Note: the PDK is modified. The flow below ran on IHP SG13G2 with a modified .lib file, in which the cells' delays, pin capacitances and power were randomly rescaled. The results are therefore not those of the original IHP SG13G2. The other PDK files (.lef, .gds, wire RC) are unchanged.

File: src/rtl/wts_bus_interface.sv
// Cartridge slot to internal bus bridge: synchronizes the slot strobes and turns each access into a clean bus cycle.
// Optional Z80 wait-state generation is built only when WTS_BUS_WAIT_EN is defined.
module wts_bus_interface #(
  parameter int WAIT_CYCLES = 4
) (
  input  logic        nreset,
  input  logic        clk,
  input  logic        slot_nsltsl,
  input  logic        slot_nrd,
  input  logic        slot_nwr,
  input  logic [15:0] slot_a,
  input  logic [7:0]  slot_d,
  output logic        bus_ce,
  output logic        bus_rd,
  output logic        bus_wr_req,
  output logic [15:0] bus_address,
  output logic [7:0]  bus_wdata,
  output logic        slot_nwait
);

  typedef enum logic [1:0] {IDLE, READ, WRITE, RELEASE} state_t;

  if (WAIT_CYCLES < 1 || WAIT_CYCLES > 7) begin : g_bad_wait_cycles
    $error("WAIT_CYCLES must be in 1..7");
  end

  // Order within the synchronizer vectors: {sel, rd, wr}, stored active-high.
  logic [2:0]  sync1_q;
  logic [2:0]  sync2_q;
  logic [1:0]  sync_ready_q;
  logic        s_sel;
  logic        s_rd;
  logic        s_wr;

  state_t      state_q;
  logic        bus_ce_q;
  logic        bus_rd_q;
  logic        bus_wr_req_q;
  logic [15:0] bus_address_q;
  logic [7:0]  bus_wdata_q;

  // NOTE: sequential state uses non-blocking assignments so every flop samples pre-edge values.
  always_ff @(posedge clk or negedge nreset) begin
    if (!nreset) begin
      sync1_q      <= '0;
      sync2_q      <= '0;
      sync_ready_q <= '0;
    end else begin
      sync1_q      <= ~{slot_nsltsl, slot_nrd, slot_nwr};
      sync2_q      <= sync1_q;
      sync_ready_q <= {sync_ready_q[0], 1'b1};
    end
  end

  assign {s_sel, s_rd, s_wr} = sync2_q;

`ifdef WTS_BUS_WAIT_EN
  localparam logic [2:0] WAIT_CNT = 3'(WAIT_CYCLES);
  logic       slot_nwait_q;
  logic [2:0] wait_cnt_q;
`endif

  always_ff @(posedge clk or negedge nreset) begin
    if (!nreset) begin
      state_q       <= RELEASE;
      bus_ce_q      <= 1'b0;
      bus_rd_q      <= 1'b0;
      bus_wr_req_q  <= 1'b0;
      bus_address_q <= '0;
      bus_wdata_q   <= '0;
`ifdef WTS_BUS_WAIT_EN
      slot_nwait_q  <= 1'b1;
      wait_cnt_q    <= '0;
`endif
    end else begin
      bus_wr_req_q <= 1'b0;
      case (state_q)
        IDLE: begin
          if (s_sel && s_wr) begin
            state_q       <= WRITE;
            bus_ce_q      <= 1'b1;
            bus_wr_req_q  <= 1'b1;
            bus_address_q <= slot_a;
            bus_wdata_q   <= slot_d;
          end else if (s_sel && s_rd) begin
            state_q       <= READ;
            bus_ce_q      <= 1'b1;
            bus_rd_q      <= 1'b1;
            bus_address_q <= slot_a;
`ifdef WTS_BUS_WAIT_EN
            slot_nwait_q  <= 1'b0;
            wait_cnt_q    <= 3'd1;
`endif
          end
        end
        READ: begin
          if (!s_rd || !s_sel) begin
            state_q      <= IDLE;
            bus_ce_q     <= 1'b0;
            bus_rd_q     <= 1'b0;
`ifdef WTS_BUS_WAIT_EN
            slot_nwait_q <= 1'b1;
            wait_cnt_q   <= '0;
`endif
          end
`ifdef WTS_BUS_WAIT_EN
          else if (wait_cnt_q == WAIT_CNT) begin
            slot_nwait_q <= 1'b1;
          end else begin
            wait_cnt_q <= wait_cnt_q + 3'd1;
          end
`endif
        end
        WRITE: begin
          if (!s_wr || !s_sel) begin
            state_q  <= IDLE;
            bus_ce_q <= 1'b0;
          end
        end
        RELEASE: begin
          // Wait until the synchronizers hold real samples, otherwise a strobe
          // still low across reset would look idle for two cycles.
          if (sync_ready_q[1] && !s_sel && !s_rd && !s_wr) begin
            state_q <= IDLE;
          end
        end
        default: state_q <= RELEASE;
      endcase
    end
  end

  assign bus_ce      = bus_ce_q;
  assign bus_rd      = bus_rd_q;
  assign bus_wr_req  = bus_wr_req_q;
  assign bus_address = bus_address_q;
  assign bus_wdata   = bus_wdata_q;
`ifdef WTS_BUS_WAIT_EN
  assign slot_nwait  = slot_nwait_q;
`else
  assign slot_nwait  = 1'b1;
`endif

endmodule

File: config.mk
export PLATFORM = ihp-sg13g2
export DESIGN_NAME = wts_bus_interface
export DESIGN_NICKNAME = d
export VERILOG_FILES = /design/src/rtl/wts_bus_interface.sv
export SDC_FILE = /design/constraint.sdc
export NUM_CORES = 1
export LEC_CHECK = 0
export ABC_AREA = 1
export ABC_CLOCK_PERIOD_IN_PS = 1400
export BUFFER_PORTS_ARGS = -buffer_cell sg13g2_buf_2
export CORE_UTILIZATION = 53
export DETAILED_ROUTE_END_ITERATION = 12
export LIB_FILES = /design/modified/sg13g2_stdcell_typ_1p20V_25C.lib
export PLACE_DENSITY = 0.85
export SKIP_LAST_GASP = 1
export SYNTH_ARGS = -nofsm -noshare
export SYNTH_HDL_FRONTEND = slang
export SYNTH_SLANG_ARGS = --single-unit
File: constraint.sdc
create_clock -name clk -period 1.4 [get_ports clk]
set_clock_uncertainty 0.05 [all_clocks]
set_input_delay 0.21 -clock clk [delete_from_list [all_inputs] [get_ports clk]]
set_output_delay 0.21 -clock clk [all_outputs]
set_load 0.01 [all_outputs]
File: ihp-sg13g2_excerpts/config.mk
# From ihp-sg13g2/config.mk (excerpt)
# A value set with ?= is a default, which the design's own settings replace.
export DONT_USE_CELLS += \
sg13g2_lgcp_1 \
sg13g2_sighold \
sg13g2_slgcp_1 \
sg13g2_dfrbp_2
export IO_PLACER_V ?= Metal2
export IO_PLACER_H ?= Metal3
export CORE_MARGIN ?= 17.5
export PLACE_DENSITY ?= 0.65
export MIN_ROUTING_LAYER    ?= Metal2
export MAX_ROUTING_LAYER    ?= Metal5
File: ihp-sg13g2_excerpts/tech.lef
# From ihp-sg13g2/lef/sg13g2_tech.lef (excerpt)
LAYER Metal2
  TYPE ROUTING ;
  DIRECTION VERTICAL ;
  PITCH 0.48 ;
  WIDTH 0.20 ;
END Metal2
LAYER Metal3
  TYPE ROUTING ;
  DIRECTION HORIZONTAL ;
  PITCH 0.42 ;
  WIDTH 0.20 ;
END Metal3
LAYER Metal4
  TYPE ROUTING ;
  DIRECTION VERTICAL ;
  PITCH 0.48 ;
  WIDTH 0.20 ;
END Metal4
LAYER Metal5
  TYPE ROUTING ;
  DIRECTION HORIZONTAL ;
  PITCH 0.42 ;
  WIDTH 0.20 ;
END Metal5
# From ihp-sg13g2/lef/sg13g2_stdcell.lef (excerpt)
SITE CoreSite
  CLASS CORE ;
  SIZE 0.48 BY 3.78 ;
END CoreSite
File: ihp-sg13g2_excerpts/setRC.tcl
# From ihp-sg13g2/setRC.tcl (excerpt)
# Resistance in kohm and capacitance in pF, per um of wire. Final timing uses extracted values instead.
set_layer_rc -layer Metal2 -resistance 2.53519E-03 -capacitance 1.69121E-04
set_layer_rc -layer Metal3 -resistance 1.54329E-03 -capacitance 1.82832E-04
set_layer_rc -layer Metal4 -resistance 6.31424E-04 -capacitance 1.66454E-04
set_layer_rc -layer Metal5 -resistance 6.84051E-04 -capacitance 8.57431E-05
set_wire_rc -signal -resistance 2.07259E-03 -capacitance 1.73072E-04
set_wire_rc -clock -resistance 2.48603E-03 -capacitance 1.44812E-04
File: ihp-sg13g2_excerpts/modified/cells.lib
/* modified .lib: these are not the original PDK's values */
/* Excerpt of the modified library that the flow read. Cells: for some kinds of gate, the type with
   the most instances after synthesis (run 1). Some cells of the worst setup path after synthesis
   (run 1) are included. Delay tables are given for some arcs of that path, cut to the rows and
   columns near its slews and loads. The other tables are samples, cut to their first index points.
   Everything else is left out. */
/* /design/modified/sg13g2_stdcell_typ_1p20V_25C.lib (modified) */
library (sg13g2_stdcell_typ_1p20V_25C) {
  delay_model : table_lookup;
  capacitive_load_unit (1,pf);
  leakage_power_unit : "1pW";
  time_unit : "1ns";
  voltage_unit : "1V";
  nom_voltage : 1.2;
  power_lut_template (POWER_7x7ds1) {
    variable_1 : input_transition_time;
    variable_2 : total_output_net_capacitance;
  }
  lu_table_template (TIMING_DELAY_7x7ds1) {
    variable_1 : input_net_transition;
    variable_2 : total_output_net_capacitance;
  }
  power_lut_template (passive_POWER_7x1ds1) {
    variable_1 : input_transition_time;
  }
  cell (sg13g2_a21oi_1) {
    area : 9.072;
    cell_leakage_power : 128.214;
    pin (Y) {
      direction : "output";
      function : "!((A1*A2)+B1)";
    }
    pin (A1) {
      direction : "input";
      capacitance : 0.00226044;
      rise_capacitance : 0.00223944;
      fall_capacitance : 0.00228144;
    }
    pin (A2) {
      direction : "input";
      capacitance : 0.00228712;
      rise_capacitance : 0.00232187;
      fall_capacitance : 0.00225237;
    }
    pin (B1) {
      direction : "input";
      capacitance : 0.00215872;
      rise_capacitance : 0.0022116;
      fall_capacitance : 0.00210584;
    }
  }
  cell (sg13g2_a21oi_2) {
    area : 14.5152;
    pin (Y) {
      direction : "output";
      function : "!((A1*A2)+B1)";
      timing () {
        related_pin : "A2";
        timing_sense : negative_unate;
        timing_type : combinational;
        cell_fall (TIMING_DELAY_7x7ds1) {
          index_1 ("0.0186, 0.0966");
          index_2 ("0.001, 0.0468");
          values ( \
            "0.0541644, 0.18344", \
            "0.0913717, 0.233165" \
          );
        }
      }
    }
    pin (A1) {
      direction : "input";
      capacitance : 0.00435978;
      rise_capacitance : 0.00431858;
      fall_capacitance : 0.00440097;
    }
    pin (A2) {
      direction : "input";
      capacitance : 0.00456021;
      rise_capacitance : 0.00462852;
      fall_capacitance : 0.0044919;
    }
    pin (B1) {
      direction : "input";
      capacitance : 0.00423008;
      rise_capacitance : 0.00433624;
      fall_capacitance : 0.00412392;
    }
  }
  cell (sg13g2_buf_4) {
    area : 14.5152;
    cell_leakage_power : 708.443;
    pin (X) {
      direction : "output";
      function : "A";
    }
    pin (A) {
      direction : "input";
      capacitance : 0.00333193;
      rise_capacitance : 0.00347328;
      fall_capacitance : 0.0031906;
    }
  }
  cell (sg13g2_buf_8) {
    area : 23.5872;
    pin (X) {
      direction : "output";
      function : "A";
      timing () {
        related_pin : "A";
        timing_sense : positive_unate;
        timing_type : combinational;
        cell_rise (TIMING_DELAY_7x7ds1) {
          index_1 ("0.0966, 0.174, 0.3294");
          index_2 ("0.001, 0.1872");
          values ( \
            "0.0974256, 0.174403", \
            "0.123007, 0.202026", \
            "0.159998, 0.243658" \
          );
        }
      }
    }
    pin (A) {
      direction : "input";
      capacitance : 0.0077092;
      rise_capacitance : 0.00783797;
      fall_capacitance : 0.00758045;
    }
  }
  cell (sg13g2_dfrbpq_1) {
    area : 48.9888;
    cell_leakage_power : 638.145;
    pin (Q) {
      direction : "output";
      function : "IQ";
      timing () {
        related_pin : "CLK";
        timing_sense : non_unate;
        timing_type : rising_edge;
        cell_rise (TIMING_DELAY_7x7ds1) {
          index_1 ("0.0186, 0.0966, 0.174");
          index_2 ("0.001, 0.0234, 0.039");
          values ( \
            "0.178196, 0.252574, 0.301954", \
            "0.221027, 0.29606, 0.345573", \
            "0.250289, 0.325185, 0.374685" \
          );
        }
      }
    }
    pin (CLK) {
      direction : "input";
      capacitance : 0.00213265;
      rise_capacitance : 0.0022864;
      fall_capacitance : 0.00195328;
      internal_power () {
        rise_power (passive_POWER_7x1ds1) {
          index_1 ("0.0186, 0.0966, 0.174");
          values ( \
            "0.00927931, 0.00895482, 0.008977" \
          );
        }
      }
    }
    pin (D) {
      direction : "input";
      capacitance : 0.00109311;
      rise_capacitance : 0.00108534;
      fall_capacitance : 0.00110088;
    }
    pin (RESET_B) {
      direction : "input";
      capacitance : 0.00391673;
      rise_capacitance : 0.00392437;
      fall_capacitance : 0.00391035;
    }
    ff (IQ,IQN) {
      clear : "RESET_B'";
      clocked_on : "CLK";
      next_state : "D";
    }
  }
  cell (sg13g2_inv_1) {
    area : 5.4432;
    cell_leakage_power : 78.124;
    pin (Y) {
      direction : "output";
      function : "!(A)";
      timing () {
        related_pin : "A";
        timing_sense : negative_unate;
        timing_type : combinational;
        cell_rise (TIMING_DELAY_7x7ds1) {
          index_1 ("0.0186, 0.0966");
          index_2 ("0.001, 0.0234, 0.039");
          values ( \
            "0.0220042, 0.0908397, 0.137107", \
            "0.0426217, 0.136296, 0.184406" \
          );
        }
      }
      internal_power () {
        related_pin : "A";
        rise_power (POWER_7x7ds1) {
          index_1 ("0.0186, 0.0966, 0.174");
          index_2 ("0.001, 0.0234");
          values ( \
            "0.00109323, 0.00140582", \
            "0.0010929, 0.00123181", \
            "0.00122501, 0.00119171" \
          );
        }
      }
    }
    pin (A) {
      direction : "input";
      capacitance : 0.00200722;
      rise_capacitance : 0.00204344;
      fall_capacitance : 0.001971;
    }
  }
  cell (sg13g2_nand2_1) {
    area : 7.2576;
    cell_leakage_power : 111.306;
    pin (Y) {
      direction : "output";
      function : "!(A*B)";
    }
    pin (A) {
      direction : "input";
      capacitance : 0.00227988;
      rise_capacitance : 0.00231284;
      fall_capacitance : 0.00224693;
    }
    pin (B) {
      direction : "input";
      capacitance : 0.00235271;
      rise_capacitance : 0.00244586;
      fall_capacitance : 0.00225956;
    }
  }
  cell (sg13g2_nand2_2) {
    area : 10.8864;
    pin (Y) {
      direction : "output";
      function : "!(A*B)";
      timing () {
        related_pin : "B";
        timing_sense : negative_unate;
        timing_type : combinational;
        cell_fall (TIMING_DELAY_7x7ds1) {
          index_1 ("0.0186, 0.0966, 0.174");
          index_2 ("0.001, 0.0468, 0.078");
          values ( \
            "0.0372292, 0.147835, 0.221641", \
            "0.0636646, 0.18887, 0.263471", \
            "0.0785062, 0.22389, 0.301871" \
          );
        }
      }
    }
    pin (A) {
      direction : "input";
      capacitance : 0.00441738;
      rise_capacitance : 0.00449053;
      fall_capacitance : 0.00434423;
    }
    pin (B) {
      direction : "input";
      capacitance : 0.00451337;
      rise_capacitance : 0.00470232;
      fall_capacitance : 0.00432442;
    }
  }
  cell (sg13g2_nor2_1) {
    area : 7.2576;
    cell_leakage_power : 101.167;
    pin (Y) {
      direction : "output";
      function : "!(A+B)";
      internal_power () {
        related_pin : "B";
        rise_power (POWER_7x7ds1) {
          index_1 ("0.0186, 0.0966");
          index_2 ("0.001, 0.0234");
          values ( \
            "0.00242614, 0.00287993", \
            "0.00233554, 0.00260482" \
          );
        }
      }
    }
    pin (A) {
      direction : "input";
      capacitance : 0.00197644;
      rise_capacitance : 0.00195792;
      fall_capacitance : 0.00199497;
    }
    pin (B) {
      direction : "input";
      capacitance : 0.00189739;
      rise_capacitance : 0.0019453;
      fall_capacitance : 0.00184947;
    }
  }
  cell (sg13g2_nor2_2) {
    area : 10.8864;
    pin (Y) {
      direction : "output";
      function : "!(A+B)";
      timing () {
        related_pin : "A";
        timing_sense : negative_unate;
        timing_type : combinational;
        cell_rise (TIMING_DELAY_7x7ds1) {
          index_1 ("0.0186, 0.0966, 0.174");
          index_2 ("0.0234, 0.039, 0.0648");
          values ( \
            "0.139126, 0.198544, 0.296376", \
            "0.179336, 0.239797, 0.338183", \
            "0.210556, 0.274543, 0.374888" \
          );
        }
      }
    }
    pin (A) {
      direction : "input";
      capacitance : 0.00377216;
      rise_capacitance : 0.00374244;
      fall_capacitance : 0.00380188;
    }
    pin (B) {
      direction : "input";
      capacitance : 0.00364281;
      rise_capacitance : 0.00373823;
      fall_capacitance : 0.00354738;
    }
  }
  cell (sg13g2_o21ai_1) {
    area : 9.072;
    cell_leakage_power : 160.833;
    pin (Y) {
      direction : "output";
      function : "!((A1+A2)*B1)";
      timing () {
        related_pin : "A1";
        timing_sense : negative_unate;
        timing_type : combinational;
        cell_rise (TIMING_DELAY_7x7ds1) {
          index_1 ("0.0186, 0.0966, 0.174");
          index_2 ("0.001, 0.0234");
          values ( \
            "0.102936, 0.344386", \
            "0.146836, 0.394289", \
            "0.175381, 0.436998" \
          );
        }
      }
    }
    pin (A1) {
      direction : "input";
      capacitance : 0.00252866;
      rise_capacitance : 0.00259813;
      fall_capacitance : 0.00245919;
    }
    pin (A2) {
      direction : "input";
      capacitance : 0.00250545;
      rise_capacitance : 0.00264566;
      fall_capacitance : 0.00236525;
    }
    pin (B1) {
      direction : "input";
      capacitance : 0.00240722;
      rise_capacitance : 0.00247472;
      fall_capacitance : 0.00233973;
    }
  }
  cell (sg13g2_tiehi) {
    area : 7.2576;
    cell_leakage_power : 69.0987;
    pin (L_HI) {
      direction : "output";
      function : "1";
    }
  }
}
Results with the modified .lib:
Cells and area after synthesis (run 1), for the excerpt's cell types
{"cell": "dfrbpq_1", "n": 37, "total_area_um2": 1812.6}
{"cell": "inv_1", "n": 30, "total_area_um2": 163.3}
{"cell": "nor2_1", "n": 26, "total_area_um2": 188.7}
{"cell": "a21oi_1", "n": 16, "total_area_um2": 145.2}
{"cell": "nand2_1", "n": 15, "total_area_um2": 108.9}
{"cell": "a21oi_2", "n": 8, "total_area_um2": 116.1}
{"cell": "nand2_2", "n": 4, "total_area_um2": 43.5}
{"cell": "buf_4", "n": 2, "total_area_um2": 29.0}
{"cell": "o21ai_1", "n": 2, "total_area_um2": 18.1}
{"cell": "buf_8", "n": 1, "total_area_um2": 23.6}
{"cell": "nor2_2", "n": 1, "total_area_um2": 10.9}
{"cell": "tiehi", "n": 1, "total_area_um2": 7.3}
{"cell": "types not in the excerpt (6)", "n": 7, "total_area_um2": 59.9}
{"cell": "total", "n": 150, "total_area_um2": 2727.0}

Worst setup path after synthesis (run 1), arc by arc
OpenSTA, ideal clock, no wires.
{"block": "synth_launch", "path_type": "reg2reg", "launch_clock_arrival_ns": 0.0000}
{"cell": "dfrbpq_1", "pins": "CLK to Q", "edges": "rise to rise", "in_slew_ns": 0.0000, "fanout": 3, "load_pF": 0.0112, "cell_delay_ns": 0.2016, "out_arrival_ns": 0.2016}
{"cell": "nand2_2", "pins": "B to Y", "edges": "rise to fall", "in_slew_ns": 0.0640, "fanout": 4, "load_pF": 0.0106, "cell_delay_ns": 0.0774, "out_arrival_ns": 0.2791}
{"cell": "nor2_2", "pins": "A to Y", "edges": "fall to rise", "in_slew_ns": 0.0549, "fanout": 9, "load_pF": 0.0234, "cell_delay_ns": 0.1578, "out_arrival_ns": 0.4369}
{"cell": "buf_8", "pins": "A to X", "edges": "rise to rise", "in_slew_ns": 0.1511, "fanout": 10, "load_pF": 0.0401, "cell_delay_ns": 0.1319, "out_arrival_ns": 0.5688}
{"cell": "a21oi_2", "pins": "A2 to Y", "edges": "rise to fall", "in_slew_ns": 0.0405, "fanout": 1, "load_pF": 0.0011, "cell_delay_ns": 0.0649, "out_arrival_ns": 0.6337}
{"block": "synth_path_end", "arrival_time_ns": 0.6337, "required_time_ns": 1.2076, "path_slack_ns": 0.5739}

Results with the modified .lib:
==> flow_summary.json, run 1 <==
{
  "synth_area_leaders": "dfrbpq_1, nor2_1, inv_1",
  "crit_type": "reg -> reg",
  "cts_setup_buffers": 0,
  "fin_crit_ns": 1.09,
  "p_per_area_mw_per_mm2": 857,
  "holdCritPathClass": "in -> reg",
  "final_layout_size_suffix_gt1_frac": 0.360,
  "crit_required_ns": 1.41,
  "finalCritPeriodShare": 0.778,
  "core_area_mm2": 0.00483,
  "diodes": 0,
  "wl_per_cell_um": 21.7,
  "routabilityCongestion": 0.476,
  "p_leak_nw": 146,
  "hold_buffers": 0,
  "cts_buffers": 9,
  "path_max_fanout": 8,
  "synth_cell_types": 18,
  "clock.fmax_mhz": 918,
  "crit_slowest_cell": "dfrbpq_1",
  "yosysSeqAreaShare": 0.665,
  "clkPwrFrac": 0.154,
  "drt-total-wl_um": 4880,
  "drv_fanout": 0,
  "synth.top_cell.area_share": 0.665,
  "max_stage_delay_ns": 0.23,
  "drtAntennaViolNets": 0,
  "dp.cells": 213,
  "grt_pass1_wl_um": 7480,
  "syn_area_per_cell_um2": 18.2,
  "path_cells": "nand2_2 -> nand2_1 -> nand2_2 -> buf_1 -> buf_1 -> nor2_1 -> a21oi_1",
  "cp-start-kind": "flip-flop",
  "fin_total_pwr_mw": 2.92,
  "globalRouteOverflowTotal": 0,
  "synth_area_mm2": 0.00273,
  "worstPathBufferInverterCount": 2,
  "ctsResizeCount": 0,
  "die_w_um": 107,
  "regArea_mm2": 0.00181,
  "seqPwrFrac": 0.592,
  "num_tap_cells": 0,
  "drt_iter0_markers": 73,
  "cts_root_buf": "buf_4",
  "clockBufferDepth": 2,
  "critPathArrivalTime_ns": 1.10,
  "yosysWarningCount": 1,
  "end_kind": "flip-flop",
  "slew-limit-headroom": 0.915,
  "via_per_inst": 5.06,
  "worst_slew_pin_slew_ns": 0.213,
  "nFillCells": 227,
  "hold_viol": 0,
  "synth_top_cell_by_area": "dfrbpq_1",
  "core.rowCount": 18,
  "die_area_mm2": 0.0114,
  "clk_pin_slew_ns": 0.04,
  "die_y_um": 107,
  "combPwrFrac": 0.254,
  "ys_ff_latch": 37,
  "grt_pass1_vias": 1177,
  "initial_core_util": 0.564,
  "stdcell_count": 225,
  "portBuffers": 55,
  "peakVddDrop_uv": 5870,
  "final_util": 0.705,
  "htreeDepth": 3,
  "drc": 0,
  "vias": 1138,
  "cts_sinks": 37,
  "p_int_mw": 2.21,
  "dp.final_hpwl_um": 3890,
  "finalSetupTns_ns": 0,
  "drv_slew": 0,
  "cts_tree": "done",
  "setup_violations": 0,
  "drtPass1Iterations": 4,
  "grt_max_degree": 9,
  "clk_latency_ns": 0.22,
  "pin_count": 57,
  "synthCells": 150,
  "antenna_found_initial": 0,
  "multi_input_area_um2": 668,
  "areaGrowthSynthToFinish_pct": 25.0,
  "cp_top_family": "buffers and inverters",
  "p_sw_uw": 711,
  "drv_cap": 0,
  "status": "finished, final reports clean",
  "grt.total_usage": 0.0636,
  "p_sw_frac": 0.243,
  "final_net_count": 253,
  "rsz0062_at_grt": "no"
}
-- synthesized netlist by cell type --
master and instances:
nand2_2 4, tiehi 1, o21ai_1 2, nand2_1 15, a21oi_1 16, nor2_1 26, nor2b_1 1, buf_8 1
buf_2 1, nor2_2 1, nand2b_1 1, inv_1 30, a21oi_2 8, buf_1 1, buf_4 2, inv_2 1
nand3_1 2, dfrbpq_1 37
-- per-layer routing --
metal   GRT usage  wire length, um
Metal5          0                0
Metal4          0               54
Metal3     0.0811             1770
Metal2      0.187             3060
-- worst paths after layout --
path / from / to / slack [ns] / cells past startpoint
min in group asynchronous: nreset / bus_wdata[6] / 0.18 / 1
setup / recovery: sync2_q[0] / bus_address[3] / 0.31 / 7
hold reg to reg: sync_ready_q[0] / sync_ready_q[1] / 0.17 / 0
max in group asynchronous: nreset / bus_address[8] / 0.82 / 2
setup reg to reg: sync2_q[0] / bus_address[3] / 0.31 / 7
hold / removal: slot_nwr / sync1_q[0] / 0.05 / 2
-- cell usage in the layout (no fill, tap or decap), types with 4 or more instances in the layout --
cell type,n
inv_1,30
buf_4,9
nand2_1,15
a21oi_1,16
dfrbpq_1,37
nand2_2,4
buf_1,12
nor2_1,26
a21oi_2,8
buf_2,58
-- through the flow --
stage / worst slack (ns) / area, um^2 / hold WS (ns)
finish: 0.311 / 3410 / 0.0517
global route: 0.205 / 3410 / 0.0280
CTS: 0.307 / 3410 / 0.0424
floorplan: 0.574 / 2730 / 0.159
global placement: 0.420 / 3250 / 0.159
detailed placement: 0.318 / 3250 / 0.160
-- sequential cells by signal, indices dropped and copies added, names as in the netlist --
register and count:
sync_ready_q 2, state_q 2, sync2_q 3, bus_address 16, bus_ce 1, bus_wr_req 1
bus_wdata 8, sync1_q 3, bus_rd 1
-- power by group through the flow --
stage	Clock, mW	Combinational, mW	Sequential, mW
floorplan	0	0.308	1.80
global placement	0	0.707	1.73
detailed placement	0	0.748	1.74
CTS	0.459	0.761	1.73
global route	0.500	0.839	1.76
finish	0.449	0.743	1.73
-- area by class of cell --
class	instances	area share
Timing Repair Buffer	67	0.172
Multi-Input combinational cell	76	0.196
Tie cell	2	0.00426
Clock buffer	12	0.0463
Sequential cell	37	0.532
Inverter	31	0.0500
-- kinds of logic after synthesis --
family | count (synthesis) | synth area share
DFF | 37 | 0.665
AOI/OAI and AO/OA | 26 | 0.102
other | 1 | 0.00266
buffers and inverters | 36 | 0.0878
and+or+nand+nor | 50 | 0.142
(Power assumes the default switching activity.)
==> inputs of run 2 (changes only) <==
Settings changed: ABC_CLOCK_PERIOD_IN_PS 1400 to 900, CORE_UTILIZATION 53 to 45, PLACE_DENSITY 0.85 to 0.77.
Clock period 1.4 ns to 0.9 ns, I/O delays scaled along.
Results with the modified .lib:
==> flow_summary.json, run 2 (synthesized netlist as in run 1, its figures left out) <==
{
  "clockBufferDepth": 2,
  "dp.cells": 220,
  "num_tap_cells": 0,
  "core.rowCount": 20,
  "grt_pass1_vias": 1201,
  "die_w_um": 113,
  "critPathArrivalTime_ns": 0.95,
  "drt_iter0_markers": 76,
  "initial_core_util": 0.467,
  "cts_root_buf": "buf_4",
  "peakVddDrop_uv": 7270,
  "portBuffers": 55,
  "htreeDepth": 3,
  "die_area_mm2": 0.0127,
  "fin_area_mm2": 0.00379,
  "final_net_count": 265,
  "wl_per_cell_um": 21.1,
  "finalWorstSetupSlack_ns": -0.0215,
  "worst_slew_pin_slew_ns": 0.169,
  "p_sw_frac": 0.244,
  "largest_reg_flops": 16,
  "failed_checks": "negative setup slack",
  "clk_latency_ns": 0.21,
  "drv_slew": 0,
  "vias": 1175,
  "path_max_fanout": 8,
  "routabilityCongestion": 0.479,
  "cp_common_cell": "nand2_2",
  "status": "complete, but fails checks",
  "mostFrequentLayoutCells": "buf_2, dfrbpq_1, inv_1",
  "drv_cap": 0,
  "dp.final_hpwl_um": 3720,
  "crit_type": "reg -> reg",
  "setup_violations": 9,
  "crit_required_ns": 0.93,
  "antenna_found_initial": 0,
  "seqPwrFrac": 0.557,
  "placed_area_mm2": 0.00333,
  "p_per_area_mw_per_mm2": 1280,
  "combPwrFrac": 0.300,
  "via_per_inst": 4.96,
  "path_cells": "nand2_2 -> nand2_2 -> nand2_2 -> buf_8 -> buf_16 -> nor2_2 -> a21oi_2",
  "max_stage_delay_ns": 0.23,
  "diodes": 0,
  "fin_crit_ns": 0.922,
  "clock.fmax_mhz": 1090,
  "clk_pin_slew_ns": 0.04,
  "dpl_worst_slack_ns": -0.0404,
  "crit_slowest_cell": "dfrbpq_2",
  "hold_viol": 0,
  "layout_commonest_cell": "buf_2",
  "drv_fanout": 0,
  "areaGrowthSynthToFinish_pct": 39.0,
  "drc": 0,
  "cts_sinks": 37,
  "holdCritPathClass": "in -> reg",
  "cts_tree": "done",
  "cts_buffers": 9,
  "drtPass1Iterations": 4,
  "drtAntennaViolNets": 0,
  "p_sw_mw": 1.18,
  "final_layout_size_suffix_gt1_frac": 0.532,
  "clkPwrFrac": 0.143,
  "die_y_um": 113,
  "stdcell_count": 237,
  "globalRouteOverflowTotal": 0,
  "slew-limit-headroom": 0.932,
  "core_area_mm2": 0.00584,
  "cp-start-kind": "flip-flop",
  "grt_max_degree": 9,
  "drt-total-wl_um": 5000,
  "grt_pass1_wl_um": 7320,
  "end_kind": "flip-flop",
  "rsz0062_at_grt": "yes",
  "holdWs_ns": 0.0576,
  "p_leak_nw": 209,
  "grt.total_usage": 0.0541,
  "p_int_mw": 3.66,
  "pin_count": 57,
  "finalCritPeriodShare": 1.02
}
-- run 2: cell count changes in the layout (fill, tap and decap cells not counted), moves of 3 or more --
cell	before	now
buf_2	58	64
nor2_1	26	10
nor2_2	1	17
a21oi_1	16	10
nand2_1	15	9
nand2_2	4	10
a21oi_2	8	14
buf_8	0	5
buf_1	12	7
dlygate4sd3_1	0	3
-- run 2: critical path: cells and delay by family (launching register included) --
family,cells,cell delay [ns]
and+or+nand+nor,4,0.26
AOI/OAI and AO/OA,1,0.05
DFF,1,0.23
buffers and inverters,2,0.19
-- run 2: layout make-up --
cell class,count,area [um^2]
tie,2,14.5
multi-input combinational,76,780
clock buffer,12,158
timing repair buffer,79,846
fill,287,2050
inverter,31,176
sequential,37,1820
-- run 2: final timing paths --
kind | startpoint | slack, ns | cells past startpoint | end
worst max-delay path | sync2_q[2] | -0.02 | 7 | bus_address[14]
worst min-delay path | slot_d[2] | 0.06 | 3 | bus_wdata[2]
worst max register to register | sync2_q[2] | -0.02 | 7 | bus_address[14]
worst min register to register | sync_ready_q[0] | 0.17 | 0 | sync_ready_q[1]
max in group asynchronous | nreset | 0.43 | 3 | bus_address[4]
min in group asynchronous | nreset | 0.10 | 1 | bus_wdata[0]
-- run 2: layer usage --
| layer | vias up | GRT usage | wire length, um |
|---|---|---|---|
| Metal2 | 502 | 0.162 | 3270 |
| Metal5 | - | 0 | 0 |
| Metal1 | 652 | - | - |
| Metal4 | 0 | 0 | 111 |
| Metal3 | 21 | 0.0671 | 1620 |
-- run 2: power by group through the flow --
stage	sequential (mW)	clock, mW	combinational [mW]
finish	2.69	0.693	1.45
CTS	2.70	0.714	1.28
floorplan	2.80	0	0.479
global route	2.74	0.773	1.62
global placement	2.69	0	1.16
detailed placement	2.71	0	1.17
-- run 2: per-stage QoR --
| step | TNS [ns] | power [mW] | utilization |
|---|---|---|---|
| after floorplan | 0 | 3.28 | - |
| after global placement | 0 | 3.85 | 0.570 |
| after detailed placement | -0.104 | 3.88 | 0.570 |
| after CTS | -0.0467 | 4.69 | 0.620 |
| after global routing | -0.825 | 5.13 | 0.649 |
| final | -0.0945 | 4.84 | 0.649 |
-- run 2: timing repair --
item / in CTS / in global routing
setup endpoints to repair: 19 / 26
pin swaps: 2 / 6
hold buffers: 3 / 0
gates resized for setup: 13 / 37
setup buffers: 2 / 2
endpoints found under the hold margin: 3 / 0
